[src/rtl/sr_cmd_sequencer.sv]
// Button-to-latch command sequencer: debounces set/reset buttons, issues exclusive
// fixed-width S/R pulses to a NOR SR latch, then verifies the latch Q/Qn readback.
module sr_cmd_sequencer #(
    parameter int unsigned DEB_CYCLES   = 4,
    parameter int unsigned PULSE_CYCLES = 2,
    parameter int unsigned GAP_CYCLES   = 1
) (
    input  logic clk,
    input  logic rst,
    input  logic btn_set,
    input  logic btn_reset,
    input  logic q_fb,
    input  logic qn_fb,
    output logic s_out,
    output logic r_out,
    output logic busy,
    output logic conflict,
    output logic err,
    output logic last_cmd
);

    localparam int unsigned CNT_W        = 8;
    localparam int unsigned CHECK_CYCLES = 3;
    localparam logic [CNT_W-1:0] DEB_LAST   = CNT_W'(DEB_CYCLES - 1);
    localparam logic [CNT_W-1:0] PULSE_LAST = CNT_W'(PULSE_CYCLES - 1);
    localparam logic [CNT_W-1:0] GAP_LAST   = CNT_W'(GAP_CYCLES - 1);
    localparam logic [CNT_W-1:0] CHECK_LAST = CNT_W'(CHECK_CYCLES - 1);

    typedef enum logic [2:0] {
        IDLE    = 3'd0,
        DRIVE_S = 3'd1,
        DRIVE_R = 3'd2,
        GAP     = 3'd3,
        CHECK   = 3'd4
    } state_t;

    // Synchroniser bit order: {qn_fb, q_fb, btn_reset, btn_set}
    logic [3:0]            r_sync1;
    logic [3:0]            r_sync2;
    logic [1:0]            r_deb;
    logic [1:0]            r_deb_d;
    logic [1:0][CNT_W-1:0] r_deb_cnt;

    state_t           r_state;
    state_t           w_state_nxt;
    logic [CNT_W-1:0] r_cnt;
    logic [CNT_W-1:0] w_cnt_nxt;
    logic             r_last_cmd;
    logic             w_last_cmd_nxt;
    logic             r_err;
    logic             w_err_nxt;
    logic             w_conflict_nxt;
    logic             r_s_out;
    logic             r_r_out;
    logic             r_busy;
    logic             r_conflict;

    logic       w_set_req;
    logic       w_reset_req;
    logic [1:0] w_readback;
    logic [1:0] w_expect;

    assign w_set_req   = r_deb[0] & ~r_deb_d[0];
    assign w_reset_req = r_deb[1] & ~r_deb_d[1];
    assign w_readback  = {r_sync2[2], r_sync2[3]};
    assign w_expect    = r_last_cmd ? 2'b10 : 2'b01;

    // Input synchronisers and per-button debounce
    always_ff @(posedge clk) begin
        if (rst) begin
            r_sync1   <= '0;
            r_sync2   <= '0;
            r_deb     <= '0;
            r_deb_d   <= '0;
            r_deb_cnt <= '0;
        end else begin
            r_sync1 <= {qn_fb, q_fb, btn_reset, btn_set};
            r_sync2 <= r_sync1;
            r_deb_d <= r_deb;
            for (int i = 0; i < 2; i++) begin
                if (r_sync2[i] == r_deb[i]) begin
                    r_deb_cnt[i] <= '0;
                end else if (r_deb_cnt[i] == DEB_LAST) begin
                    r_deb[i]     <= r_sync2[i];
                    r_deb_cnt[i] <= '0;
                end else begin
                    r_deb_cnt[i] <= r_deb_cnt[i] + CNT_W'(1);
                end
            end
        end
    end

    // FSM state and registered outputs; outputs derive from the next state
    always_ff @(posedge clk) begin
        if (rst) begin
            r_state    <= IDLE;
            r_cnt      <= '0;
            r_last_cmd <= 1'b0;
            r_err      <= 1'b0;
            r_s_out    <= 1'b0;
            r_r_out    <= 1'b0;
            r_busy     <= 1'b0;
            r_conflict <= 1'b0;
        end else begin
            r_state    <= w_state_nxt;
            r_cnt      <= w_cnt_nxt;
            r_last_cmd <= w_last_cmd_nxt;
            r_err      <= w_err_nxt;
            r_s_out    <= (w_state_nxt == DRIVE_S);
            r_r_out    <= (w_state_nxt == DRIVE_R);
            r_busy     <= (w_state_nxt != IDLE);
            r_conflict <= w_conflict_nxt;
        end
    end

    always_comb begin
        w_state_nxt    = r_state;
        w_cnt_nxt      = r_cnt;
        w_last_cmd_nxt = r_last_cmd;
        w_err_nxt      = r_err;
        w_conflict_nxt = 1'b0;
        unique case (r_state)
            IDLE: begin
                w_cnt_nxt = '0;
                if (w_set_req && w_reset_req) begin
                    w_conflict_nxt = 1'b1;
                end else if (w_set_req) begin
                    w_state_nxt    = DRIVE_S;
                    w_last_cmd_nxt = 1'b1;
                end else if (w_reset_req) begin
                    w_state_nxt    = DRIVE_R;
                    w_last_cmd_nxt = 1'b0;
                end
            end
            DRIVE_S, DRIVE_R: begin
                if (r_cnt == PULSE_LAST) begin
                    w_state_nxt = GAP;
                    w_cnt_nxt   = '0;
                end else begin
                    w_cnt_nxt = r_cnt + CNT_W'(1);
                end
            end
            GAP: begin
                if (r_cnt == GAP_LAST) begin
                    w_state_nxt = CHECK;
                    w_cnt_nxt   = '0;
                end else begin
                    w_cnt_nxt = r_cnt + CNT_W'(1);
                end
            end
            CHECK: begin
                // Readback is only trusted once the synchroniser has caught up
                if (r_cnt == CHECK_LAST) begin
                    w_state_nxt = IDLE;
                    w_cnt_nxt   = '0;
                    if (w_readback != w_expect) begin
                        w_err_nxt = 1'b1;
                    end
                end else begin
                    w_cnt_nxt = r_cnt + CNT_W'(1);
                end
            end
            default: begin
                w_state_nxt = IDLE;
                w_cnt_nxt   = '0;
            end
        endcase
    end

    assign s_out    = r_s_out;
    assign r_out    = r_r_out;
    assign busy     = r_busy;
    assign conflict = r_conflict;
    assign err      = r_err;
    assign last_cmd = r_last_cmd;

endmodule
[config.mk]
export PLATFORM = ihp-sg13g2
export DESIGN_NAME = sr_cmd_sequencer
export DESIGN_NICKNAME = d
export VERILOG_FILES = /design/src/rtl/sr_cmd_sequencer.sv
export SDC_FILE = /design/constraint.sdc
export NUM_CORES = 1
export LEC_CHECK = 0
export BUFFER_PORTS_ARGS = -buffer_cell sg13g2_buf_2
export CORE_MARGIN = 30
export CORE_UTILIZATION = 53
export DETAILED_ROUTE_END_ITERATION = 8
export PLACE_DENSITY = 0.77
export SLEW_MARGIN = 20
export SYNTH_ARGS = -nofsm -noshare
export SYNTH_HDL_FRONTEND = slang
export SYNTH_SLANG_ARGS = --single-unit
[constraint.sdc]
create_clock -name clk -period 1.15 [get_ports clk]
set_clock_uncertainty 0.15 [all_clocks]
set_input_delay 0.115 -clock clk [delete_from_list [all_inputs] [get_ports clk]]
set_output_delay 0.115 -clock clk [all_outputs]
set_load 0.02 [all_outputs]
# == After elaboration in Yosys (flattened, before gate mapping) ==
# Index checks and enable logic that the tools add are counted.
# classes
n_addsub,3
eq_ne,13
n_mux,15
n_bitwise,8
reduce_logical,13
# op_table
operator,n
adder 8 x 1 -> 8 bit (second input constant),3
equality test 8 x 2 -> 1 bit (second input constant),3
2-to-1 mux 8 bit,3
case mux 8 bit (3 select lines),1
2-to-1 mux 3 bit,6
case mux 3 bit (4 select lines),1
equality test 3 x 2 -> 1 bit (second input constant),3
equality test 8 x 1 -> 1 bit (second input constant),1
zero test 8 bit,1
equality test 3 x 1 -> 1 bit (second input constant),2
inverter 1 bit,6
AND reduction 3 bit,2
OR reduction 3 bit,2
AND reduction 2 bit,2
OR reduction 2 bit,2
equality test 3 bit (second input constant),1
zero test 3 bit,1
2-to-1 mux 1 bit,3
nonzero test 3 bit,1
AND 1 bit,2
equality test 1 bit,2
2-to-1 mux 2 bit,1
!= test 2 bit,1
nonzero test 2 bit,1
logical AND 1 bit,1
# word_totals
reg_bits,45
inputBits,6
out_inout_bits,6
wordCells,67

# == Longest topological paths before layout ==
# Gate-level depths: netlist of the first run.
# depth
depth_word,7
mapped_depth,6

# == Least setup slack after synthesis of the first run ==
# OpenSTA, ideal clock, no wires.
# synth_timing
path_kind,register to register
start,register r_cnt[6]
end,"register r_busy, in the netlist busy"
setup_ns,0.127
arrival_time_ns,0.930
required_time_ns,0.873
setup_slack_ns,-0.057
path_stages_with_launch,6
n_path_buf,0
synth_period_minus_slack_ns,1.207
cell_sequence,dfrbpq_1 > nor4_2 > nand4_1 > a221oi_1 > nor2b_1 > a21oi_1
# synth_between
elab_chain_cells,4
# synth_lines
item,line,text
start: declaration,46,logic [CNT_W-1:0] r_cnt;
start signal: assignment,106,r_cnt <= w_cnt_nxt;
equality test 8 x 2 -> 1 bit (tied with other cells),153,if (r_cnt == CHECK_LAST) begin
"2-to-1 mux 3 bit, on equally long branches","153, 136, 144",
case mux 3 bit (4 select lines) (*),122,unique case (r_state)
nonzero test 3 bit (*),111,r_busy <= (w_state_nxt != IDLE);
end signal: assignment,111,
end: declaration,55,logic r_busy;
# Every way passes the cells marked *; elsewhere a longest branch is shown, timed or not.
# A chain may end at the register's enable or synchronous reset.

# == Worst setup path in the final report of the first run ==
# layout_timing
start,register r_cnt[7]
end,"register r_r_out, in the netlist r_out"
# layout_between
elab_chain_cells,4
# layout_lines
item,line,text
equality test 8 x 2 -> 1 bit (tied with other cells),153,
"2-to-1 mux 3 bit, on equally long branches","153, 136, 144",
case mux 3 bit (4 select lines) (*),122,
equality test 3 x 2 -> 1 bit (*),110,r_r_out <= (w_state_nxt == DRIVE_R);
end signal: assignment,110,
end: declaration,54,logic r_r_out;
# Marks and branches as above.

==> results of run 1 <==
[kinds of logic (layout without fill, tap and decap cells)]
group	Yosys count	count (layout)	synth area share, %
and+or+nand+nor	105	105	24.7
DFF	45	45	60.1
xor gates and xnor gates	23	23	9.10
buffers and inverters	13	75	2.18
AOI/OAI and AO/OA	8	8	2.32
muxes	3	3	1.48
other	1	45	0.198
[synth_stat cells (all sizes together), types with 3 or more instances]
cell,n,area share [%]
a21oi,3,0.74
buf,5,0.99
dfrbpq,45,60
inv,8,1.2
mux2,3,1.5
nand2,12,2.4
nand3,8,2.0
nand4,5,1.5
nor2,38,7.5
nor2b,20,4.9
nor3,8,2.0
nor4,6,2.1
xnor2,9,3.6
xor2,14,5.5
[registers in the layout, indices dropped and copies added, names as in the netlist]
name and cells:
busy 1, conflict 1, err 1, last_cmd 1, r_cnt 8, r_deb 2, r_deb_cnt 16, r_deb_d 2
r_out 1, r_state 3, r_sync1 4, r_sync2 4, s_out 1
[routing by layer]
| layer | wire length (um) | up-vias |
|---|---|---|
| Metal4 | 137 | 0 |
| Metal2 | 2990 | 619 |
| Metal1 | - | 848 |
| Metal5 | 0 | - |
| Metal3 | 2040 | 28 |
[critical path, cell delays in order, from the launching register on]
cell and delay [ns]:
dfrbpq_2 0.19, nor4_2 0.18, nand4_1 0.12, a221oi_1 0.23
buf_1 0.12, nor2_1 0.04, and2_1 0.08
[metrics by stage]
stage	utilization, %	setup TNS [ns]	std cells	area (um^2)
2_1_floorplan	-	-0.0146	242	4000
3_3_place_gp	65.3	-0.0491	278	4280
3_5_place_dp	65.3	-0.217	278	4280
4_1_cts	69.6	-0.156	300	4560
5_1_grt	70.7	-0.621	304	4630
6_report	70.7	-0.212	304	4630
[cell type report]
type | instances | area [um^2]
sequential | 45 | 2210
fill | 294 | 1920
multi-input combinational | 139 | 1420
timing repair buffer | 51 | 459
tie | 45 | 327
clock buffer | 13 | 160
inverter | 8 | 45.4
clock inverter | 3 | 16.3
[how the worst min path moves through the flow]
stage,end,slack (ns),from,cells past startpoint
after global routing,r_deb_d[1],0.04,rst,3
final,r_deb_d[1],0.03,rst,3
after floorplan,r_sync1[0],0.06,btn_set,1
after global placement,r_sync2[1],0.1,r_sync1[1],1
after CTS,r_deb_d[1],0.03,rst,3
after detailed placement,r_sync2[3],0.1,r_sync1[3],1
[what timing repair did]
| item | in CTS | in global routing |
|---|---|---|
| gates resized for setup | 2 | 10 |
| endpoints found under the setup margin | 8 | 21 |
| hold endpoints to repair | 5 | 0 |
| pin swaps | 2 | 8 |
| setup buffers | 0 | 5 |
| hold buffers | 6 | 0 |
[power breakdown]
part	switching, uW	internal [uW]
clock network	346	334
logic	32.8	27.2
registers	3.46	2130
[layout by cell type (no fill, tap or decap)]
master / synthesis / final
tiehi: 1 / 45
dfrbpq_1: 45 / 41
nor2_1: 38 / 33
buf_1: 5 / 33
nor2b_1: 20 / 20
buf_2: 0 / 15
xor2_1: 14 / 14
nand2_1: 12 / 12
inv_1: 8 / 10
buf_4: 0 / 10
xnor2_1: 9 / 9
nand3_1: 8 / 8
nor3_1: 8 / 7
dlygate4sd3_1: 0 / 6
nor2_2: 0 / 5
nand4_1: 5 / 5
nor4_1: 5 / 4
dfrbpq_2: 0 / 4
mux2_1: 3 / 3
a21oi_1: 3 / 3
nand3b_1: 2 / 2
nor4_2: 1 / 2
a22oi_1: 2 / 2
nand2b_1: 2 / 2
and2_2: 1 / 1
or2_1: 1 / 1
a21o_1: 1 / 1
and3_1: 1 / 1
a221oi_1: 1 / 1
inv_2: 0 / 1
nor3_2: 0 / 1
and2_1: 1 / 1
o21ai_1: 1 / 1
==> results.json, run 1 <==
{
  "outcome": "finished, violations left",
  "violations": "negative setup slack",
  "p_per_area_nw_per_um2": 619,
  "crit_start": "r_cnt[7]",
  "rr_worst_depth": 6,
  "grt_start_max_net_pins": 9,
  "worstSkewPairLatency_ns": 0.23,
  "critPathKind": "flip-flop to flip-flop",
  "synth_seq_cells": 45,
  "hpwl_um": 3860,
  "grt_use_total_pct": 3.68,
  "setup_viol": 6,
  "hold_viol_final": 0,
  "use_metal2_pct": 9.57,
  "cts_max_level": 3,
  "endpoint": "r_out",
  "die_width_um": 143,
  "antenna_cells": 0,
  "synthCells": 198,
  "post_route_cells_drive_above_1_share_pct": 12.8,
  "syn2layout_area_growth_pct": 26.2,
  "cts_tree": "done",
  "place_ws_ns": -0.0780,
  "clock_sinks": 45,
  "drt_iter0_markers": 59,
  "core_um2": 6550,
  "num_vias": 1495,
  "critPathLaunchType": "flip-flop",
  "n_tap_cell": 0,
  "end_kind": "flip-flop",
  "grt_pass1_vias": 1490,
  "rsz0062_at_grt": "true",
  "ys_seq_area_share_pct": 60.1,
  "hold_path_class": "input pin to flip-flop",
  "r2r_end": "r_out",
  "ios": 12,
  "place.gp.congestion": 0.477,
  "yosysWarnings": 1,
  "cp.arrival_ns": 1.18,
  "antenna_found_initial": 0,
  "clock.fmax_mhz": 829,
  "grt_use_metal4_pct": 0,
  "power.total_uw": 2870,
  "syn-cell-area_um2": 3670,
  "rrSetupSlack_ns": -0.06,
  "row_count": 21,
  "worst_slack_ns": -0.0556,
  "viasPerCell": 4.92,
  "busiest_layer": "Metal2",
  "drv_fanout": 0,
  "required_ns": 1.12,
  "io_buffers": 11,
  "r2r-start": "r_cnt[7]",
  "whs_ns": 0.0252,
  "drc": 0,
  "cts-buffers-inserted": 9,
  "postSynthAreaPerCell_um2": 18.5,
  "max_slew_margin_pct": 92.1,
  "clkTransAtPathRegs_ns": 0.05,
  "grt_overflow": 0,
  "final_antenna_net_count": 0,
  "worstPathMaxFanout": 3,
  "clk_path_buf_depth": 2,
  "first_pass_iters": 4,
  "cts_root_buffer": "buf_4",
  "die-height_um": 143,
  "yosysUniqueCellTypes": 26,
  "drv_cap": 0,
  "slew_violations": 0,
  "fin_crit_sh_pct": 105,
  "fin_crit_ns": 1.21,
  "dieArea_um2": 20500,
  "start_util_pct": 56.0,
  "synthFlopType": "dfrbpq_1",
  "grt_pass1_wl_um": 8320,
  "nets": 305,
  "wl_per_cell_um": 17.0,
  "p_leak_uw": 0.144,
  "ir_drop_mv": 10.6,
  "metal3_usage_pct": 5.60,
  "timing_worst_slew_pin_value_ns": 0.198,
  "routed_wl_um": 5170
}
Power figures use the tool's default switching activity.
==> inputs of run 2 (changes only) <==
--- a/config.mk
+++ b/config.mk
@@ -5,11 +5,13 @@
 export SDC_FILE = /design/constraint.sdc
 export NUM_CORES = 1
 export LEC_CHECK = 0
+export ABC_AREA = 1
 export BUFFER_PORTS_ARGS = -buffer_cell sg13g2_buf_2
 export CORE_MARGIN = 30
-export CORE_UTILIZATION = 53
+export CORE_UTILIZATION = 55
+export CTS_BUF_LIST = sg13g2_buf_8
 export DETAILED_ROUTE_END_ITERATION = 8
-export PLACE_DENSITY = 0.77
+export PLACE_DENSITY = 0.76
 export SLEW_MARGIN = 20
 export SYNTH_ARGS = -nofsm -noshare
 export SYNTH_HDL_FRONTEND = slang
==> constraint.sdc (replaced) <==
create_clock -name clk -period 1.4 [get_ports clk]
set_clock_uncertainty 0.15 [all_clocks]
set_input_delay 0.14 -clock clk [delete_from_list [all_inputs] [get_ports clk]]
set_output_delay 0.14 -clock clk [all_outputs]
set_load 0.02 [all_outputs]
==> results.json, run 2 <==
{
  "outcome": "finished, final reports clean",
  "yosysWarnings": 1,
  "start_util_pct": 56.9,
  "fill_cells": 307,
  "cp.arrival_ns": 1.15,
  "yosysMostFrequentCell": "dfrbpq_1",
  "ys_seq_area_share_pct": 59.8,
  "cts_setup_buffers": 0,
  "ios": 12,
  "io_buffers": 11,
  "dieArea_um2": 20100,
  "grt_overflow": 0,
  "crit_buf_inv": 3,
  "cts_max_level": 3,
  "place_ws_ns": 0.258,
  "cts-buffers-inserted": 9,
  "synth_seq_cells": 45,
  "hold_path_end": "r_sync2[0]",
  "wl_per_cell_um": 16.5,
  "grt_pass1_wl_um": 8330,
  "crit_chain": "dlygate4sd3_1 > buf_2 > inv_2 > nand3_1 > nor3_1",
  "first_pass_iters": 4,
  "setup_viol": 0,
  "rrSetupSlack_ns": 0.26,
  "core_um2": 6480,
  "yosysUniqueCellTypes": 22,
  "largest_reg_flops": 16,
  "grt_use_total_pct": 3.65,
  "antenna_found_initial": 0,
  "drv_fanout": 0,
  "worstSkewPairLatency_ns": 0.17,
  "worst_slack_ns": 0.115,
  "final_cell_mix": "dfrbpq_1, tiehi, nor2_1, inv_1, nor3_1",
  "num_vias": 1426,
  "hold_viol_final": 0,
  "min_path_cells": 1,
  "cpMaxStageDelayCell": "dlygate4sd3_1",
  "end_kind": "flip-flop",
  "cts_tree": "done",
  "crit_family": "buffers and inverters",
  "grt_start_max_net_pins": 9,
  "worstPathMaxFanout": 8,
  "wl_metal3_um": 2080,
  "dp.cells": 275,
  "clk_path_buf_depth": 2,
  "layout.cells.non_filler": 294,
  "ir_drop_mv": 8.68,
  "syn-cell-area_um2": 3690,
  "required_ns": 1.27,
  "hpwl_um": 3660,
  "die_width_um": 142,
  "fin_crit_ns": 1.28,
  "max_slew_margin_pct": 87.4,
  "ys_top_cells_by_area": "dfrbpq_1, nor3_1, nor2_1, inv_1, nand2_1",
  "clock_sinks": 45,
  "critPathLaunchType": "input pin",
  "die-height_um": 142,
  "slew_violations": 0,
  "synth-simple-area-share_pct": 30.0,
  "dr_wl_metal4_um": 41,
  "top_regs": "r_deb_cnt x16, r_cnt x8",
  "regMostFlops": "r_deb_cnt",
  "synthFlopType": "dfrbpq_1",
  "synth_common_cells": "dfrbpq_1, nor2_1, inv_1",
  "rsz0062_at_grt": "false",
  "syn2layout_area_growth_pct": 20.5,
  "timing_worst_slew_pin_value_ns": 0.315,
  "r2r-start": "r_state[1]",
  "drc": 0,
  "n_tap_cell": 0,
  "synth_comb_area_leader": "simple AND/OR/NAND/NOR gates",
  "drt-metal2-wl_um": 2740,
  "antenna_cells": 0,
  "min_from": "r_sync1[0]",
  "post_route_cells_drive_above_1_share_pct": 13.3,
  "p_per_area_nw_per_um2": 584,
  "synth_top_area_share_pct": 59.8,
  "routed_wl_um": 4860,
  "grt_pass1_vias": 1537,
  "synth_xor_area_share_pct": 1.58,
  "synthMuxAreaShare_pct": 0,
  "fin_crit_sh_pct": 91.8,
  "drt_iter0_markers": 68,
  "clock.fmax_mhz": 778,
  "row_count": 21,
  "p_leak_uw": 0.151,
  "final_antenna_net_count": 0,
  "r2r_end": "r_cnt[6]",
  "postSynthAreaPerCell_um2": 16.7,
  "viasPerCell": 4.85,
  "drv_cap": 0,
  "critPathKind": "input pin to flip-flop",
  "synthCells": 221,
  "finalSetupTns_ns": 0,
  "clkTransAtPathRegs_ns": 0.03,
  "nets": 299,
  "critPathMaxStageDelay_ns": 0.36,
  "rr_worst_depth": 4,
  "synth_top_cell_by_area": "dfrbpq_1",
  "place.gp.congestion": 0.480,
  "cts_root_buffer": "buf_8",
  "hold_path_class": "flip-flop to flip-flop",
  "ctsResizeCount": 0,
  "synth_compound_area_share_pct": 3.45
}
## run 2: cell count changes in the layout (fill, tap and decap cells not counted), moves of 9 or more
cell and change:
buf_1 -31, inv_1 +20, nor3_1 +19, xor2_1 -11, buf_4 -10, buf_8 +9
## run 2: worst register-to-register path: stages, from the launching register on
cell and delay [ns]:
dfrbpq_1 0.23, nor3_1 0.20, o21ai_1 0.19, buf_2 0.15, nor3_1 0.10
## run 2: kinds of logic (layout without fill, tap and decap cells)
group / Yosys count / after routing
DFF: 45 / 45
other: 1 / 45
xor gates and xnor gates: 4 / 4
buffers and inverters: 32 / 61
and+or+nand+nor: 125 / 125
AOI/OAI and AO/OA: 14 / 14
## run 2: metal layers
| metal | part of all wire, % | up-vias | track usage (%) |
|---|---|---|---|
| Metal5 | 0 | - | 0 |
| Metal2 | 56 | 580 | 9.32 |
| Metal3 | 43 | 12 | 5.67 |
| Metal4 | 0.84 | 0 | 0 |
| Metal1 | - | 834 | - |
## run 2: layout make-up
cell class              instances  area (um^2)  area share (%)
clock inverters                 3         16.3           0.368
tie cells                      45          327            7.35
inverters                      28          154            3.47
multi-input cells             143         1290            29.0
flip-flops and latches         45         2200            49.6
clock buffers                   9          212            4.78
repair buffers                 21          238            5.35
## run 2: repair_timing
| action | 4_1_cts | 5_1_grt |
|---|---|---|
| endpoints found under the setup margin | 0 | 0 |
| hold buffers | 7 | 0 |
| hold endpoints to repair | 6 | 0 |
## run 2: per-stage QoR
step / cell area [um^2] / power [uW] / utilization (%) / hold WS (ns)
2_1_floorplan: 4000 / 1800 / - / 0.0427
3_3_place_gp: 4100 / 1810 / 63.3 / 0.0984
3_5_place_dp: 4100 / 1810 / 63.3 / 0.101
4_1_cts: 4440 / 2610 / 68.6 / 0.109
5_1_grt: 4440 / 2670 / 68.6 / 0.113
6_report: 4440 / 2590 / 68.6 / 0.110
## run 2: worst max path at each step
stage	startpoint	end	slack, ns	cells past startpoint
after CTS	rst	r_deb_cnt[13]	0.13	5
after global placement	r_state[1]	r_cnt[6]	0.27	4
after global routing	rst	r_deb_cnt[9]	0.04	5
after detailed placement	r_deb_cnt[8]	r_deb_cnt[13]	0.26	6
after floorplan	r_cnt[1]	r_cnt[7]	0.36	7
final	rst	r_deb_cnt[13]	0.12	5
## run 2: power by group
group          total [uW]  switching [uW]  internal, uW
logic                49.9            27.5          22.4
clock network         788             309           478
registers            1760            3.20          1750
==> inputs of run 3 (changes only) <==
--- a/config.mk
+++ b/config.mk
@@ -11,6 +11,7 @@
 export CORE_UTILIZATION = 55
 export CTS_BUF_LIST = sg13g2_buf_8
 export DETAILED_ROUTE_END_ITERATION = 8
+export MAX_ROUTING_LAYER = Metal4
 export PLACE_DENSITY = 0.76
 export SLEW_MARGIN = 20
 export SYNTH_ARGS = -nofsm -noshare
==> constraint.sdc (replaced) <==
create_clock -name clk -period 1.3 [get_ports clk]
set_clock_uncertainty 0.15 [all_clocks]
set_input_delay 0.13 -clock clk [delete_from_list [all_inputs] [get_ports clk]]
set_output_delay 0.13 -clock clk [all_outputs]
set_load 0.02 [all_outputs]
==> results.json, run 3 (same netlist as run 2, synthesis figures left out) <==
{
  "place_ws_ns": 0.170,
  "start_util_pct": 56.9,
  "whs_ns": 0.109,
  "top_regs": "r_deb_cnt x16, r_cnt x8",
  "ir_drop_mv": 2.89,
  "crit_chain": "dlygate4sd3_1 > buf_2 > inv_2 > o21ai_1 > buf_1 > nor3_1",
  "wl_per_cell_um": 15.5,
  "clock_sinks": 45,
  "grt_pass1_vias": 1426,
  "setup_viol": 0,
  "metal3_usage_pct": 5.37,
  "antenna_cells": 0,
  "dieArea_um2": 20100,
  "regMostFlops": "r_deb_cnt",
  "cts-buffers-inserted": 9,
  "place.gp.congestion": 0.601,
  "grt_use_total_pct": 4.72,
  "worst_slack_ns": 0.142,
  "fill_cells": 306,
  "placed_cell_area_um2": 4100,
  "routed_wl_um": 4620,
  "multi_input_area_um2": 1290,
  "final_cell_mix": "dfrbpq_1, tiehi, nor2_1, inv_1, nor3_1",
  "cp.arrival_ns": 1.04,
  "n_tap_cell": 0,
  "rsz0062_at_grt": "false",
  "clkTransAtPathRegs_ns": 0.03,
  "use_metal2_pct": 8.61,
  "seqCellArea_um2": 2200,
  "syn2layout_area_growth_pct": 21.5,
  "end_kind": "flip-flop",
  "cts_max_level": 3,
  "p_leak_uw": 0.149,
  "crit_start": "rst",
  "grt_overflow": 0,
  "slew_violations": 0,
  "fin_crit_ns": 1.16,
  "core_um2": 6480,
  "io_buffers": 11,
  "busiest_layer": "Metal2",
  "grt_use_metal4_pct": 0,
  "required_ns": 1.18,
  "finalSetupTns_ns": 0,
  "grt_start_max_net_pins": 9,
  "max_slew_margin_pct": 92.3,
  "worstPathMaxFanout": 8,
  "cts_tree": "done",
  "post_route_cells_drive_above_1_share_pct": 13.5,
  "die_width_um": 142,
  "row_count": 21,
  "viasPerCell": 4.78,
  "hold_path_class": "flip-flop to flip-flop",
  "hold_viol_final": 0,
  "clock.fmax_mhz": 864,
  "hpwl_um": 3430,
  "timing_worst_slew_pin_value_ns": 0.193,
  "critPathLaunchType": "input pin",
  "r2r-start": "r_cnt[6]",
  "p_per_area_nw_per_um2": 625,
  "first_pass_iters": 4,
  "ios": 12,
  "stdcell_area_um2": 4480,
  "drv_cap": 0,
  "largest_reg_flops": 16,
  "power.total_uw": 2800,
  "nets": 302,
  "cts_root_buffer": "buf_8",
  "grt_pass1_wl_um": 7700,
  "fin_crit_sh_pct": 89.0,
  "die-height_um": 142,
  "outcome": "finished, final reports clean",
  "cpMaxStageDelayCell": "dlygate4sd3_1",
  "antenna_found_initial": 0,
  "drc": 0,
  "critPathKind": "input pin to flip-flop",
  "min_from": "r_sync1[0]",
  "clk_path_buf_depth": 2,
  "final_antenna_net_count": 0,
  "ctsResizeCount": 0,
  "worstSkewPairLatency_ns": 0.17,
  "critPathMaxStageDelay_ns": 0.36,
  "num_vias": 1421,
  "drt_iter0_markers": 56,
  "drv_fanout": 0
}
[run 3: changes by cell type in the layout (fill, tap and decap cells not counted)]
cell	previous run	this run
buf_1	2	4
buf_4	0	2
buf_2	12	11
[run 3: layout make-up]
class	instances	share of cell area [%]
clock buffer	9	4.74
tie	45	7.30
timing repair buffer	24	6.08
inverter	28	3.45
clock inverter	3	0.365
multi-input combinational	143	28.8
sequential	45	49.3
[run 3: power by group]
| group | internal [uW] | switching, uW | total, uW |
|---|---|---|---|
| Combinational | 25.7 | 29.3 | 55.0 |
| Clock | 515 | 334 | 850 |
| Sequential | 1890 | 3.17 | 1890 |
| Total | 2430 | 367 | 2800 |
[run 3: per-stage QoR]
| step | utilization (%) | instances |
|---|---|---|
| after floorplan | - | 265 |
| after global placement | 63.2 | 275 |
| after detailed placement | 63.2 | 275 |
| after CTS | 68.5 | 294 |
| after global routing | 69.1 | 297 |
| final | 69.1 | 297 |
[run 3: metal layers]
metal | vias to the layer above | wire length, um
Metal3 | 12 | 2030
Metal1 | 843 | -
Metal4 | 0 | 36
Metal5 | - | 0
Metal2 | 566 | 2550
[run 3: critical path, delay by kind of cell]
family,cells,cell delay [ns]
buffers and inverters,4,0.72
AOI/OAI and AO/OA,1,0.06
and+or+nand+nor,1,0.13
[run 3: timing repair]
| action | CTS | global route |
|---|---|---|
| endpoints found under the setup margin | 0 | 5 |
| setup buffers | 0 | 3 |
| hold buffers | 7 | 0 |
| endpoints found under the hold margin | 6 | 0 |
[run 3: path summary, 6_finish.rpt]
check | cells past startpoint | slack [ns] | end
setup / recovery | 6 | 0.14 | r_cnt[1]
hold / removal | 1 | 0.11 | r_sync2[0]
setup reg to reg | 9 | 0.17 | s_out
hold reg to reg | 1 | 0.11 | r_sync2[0]
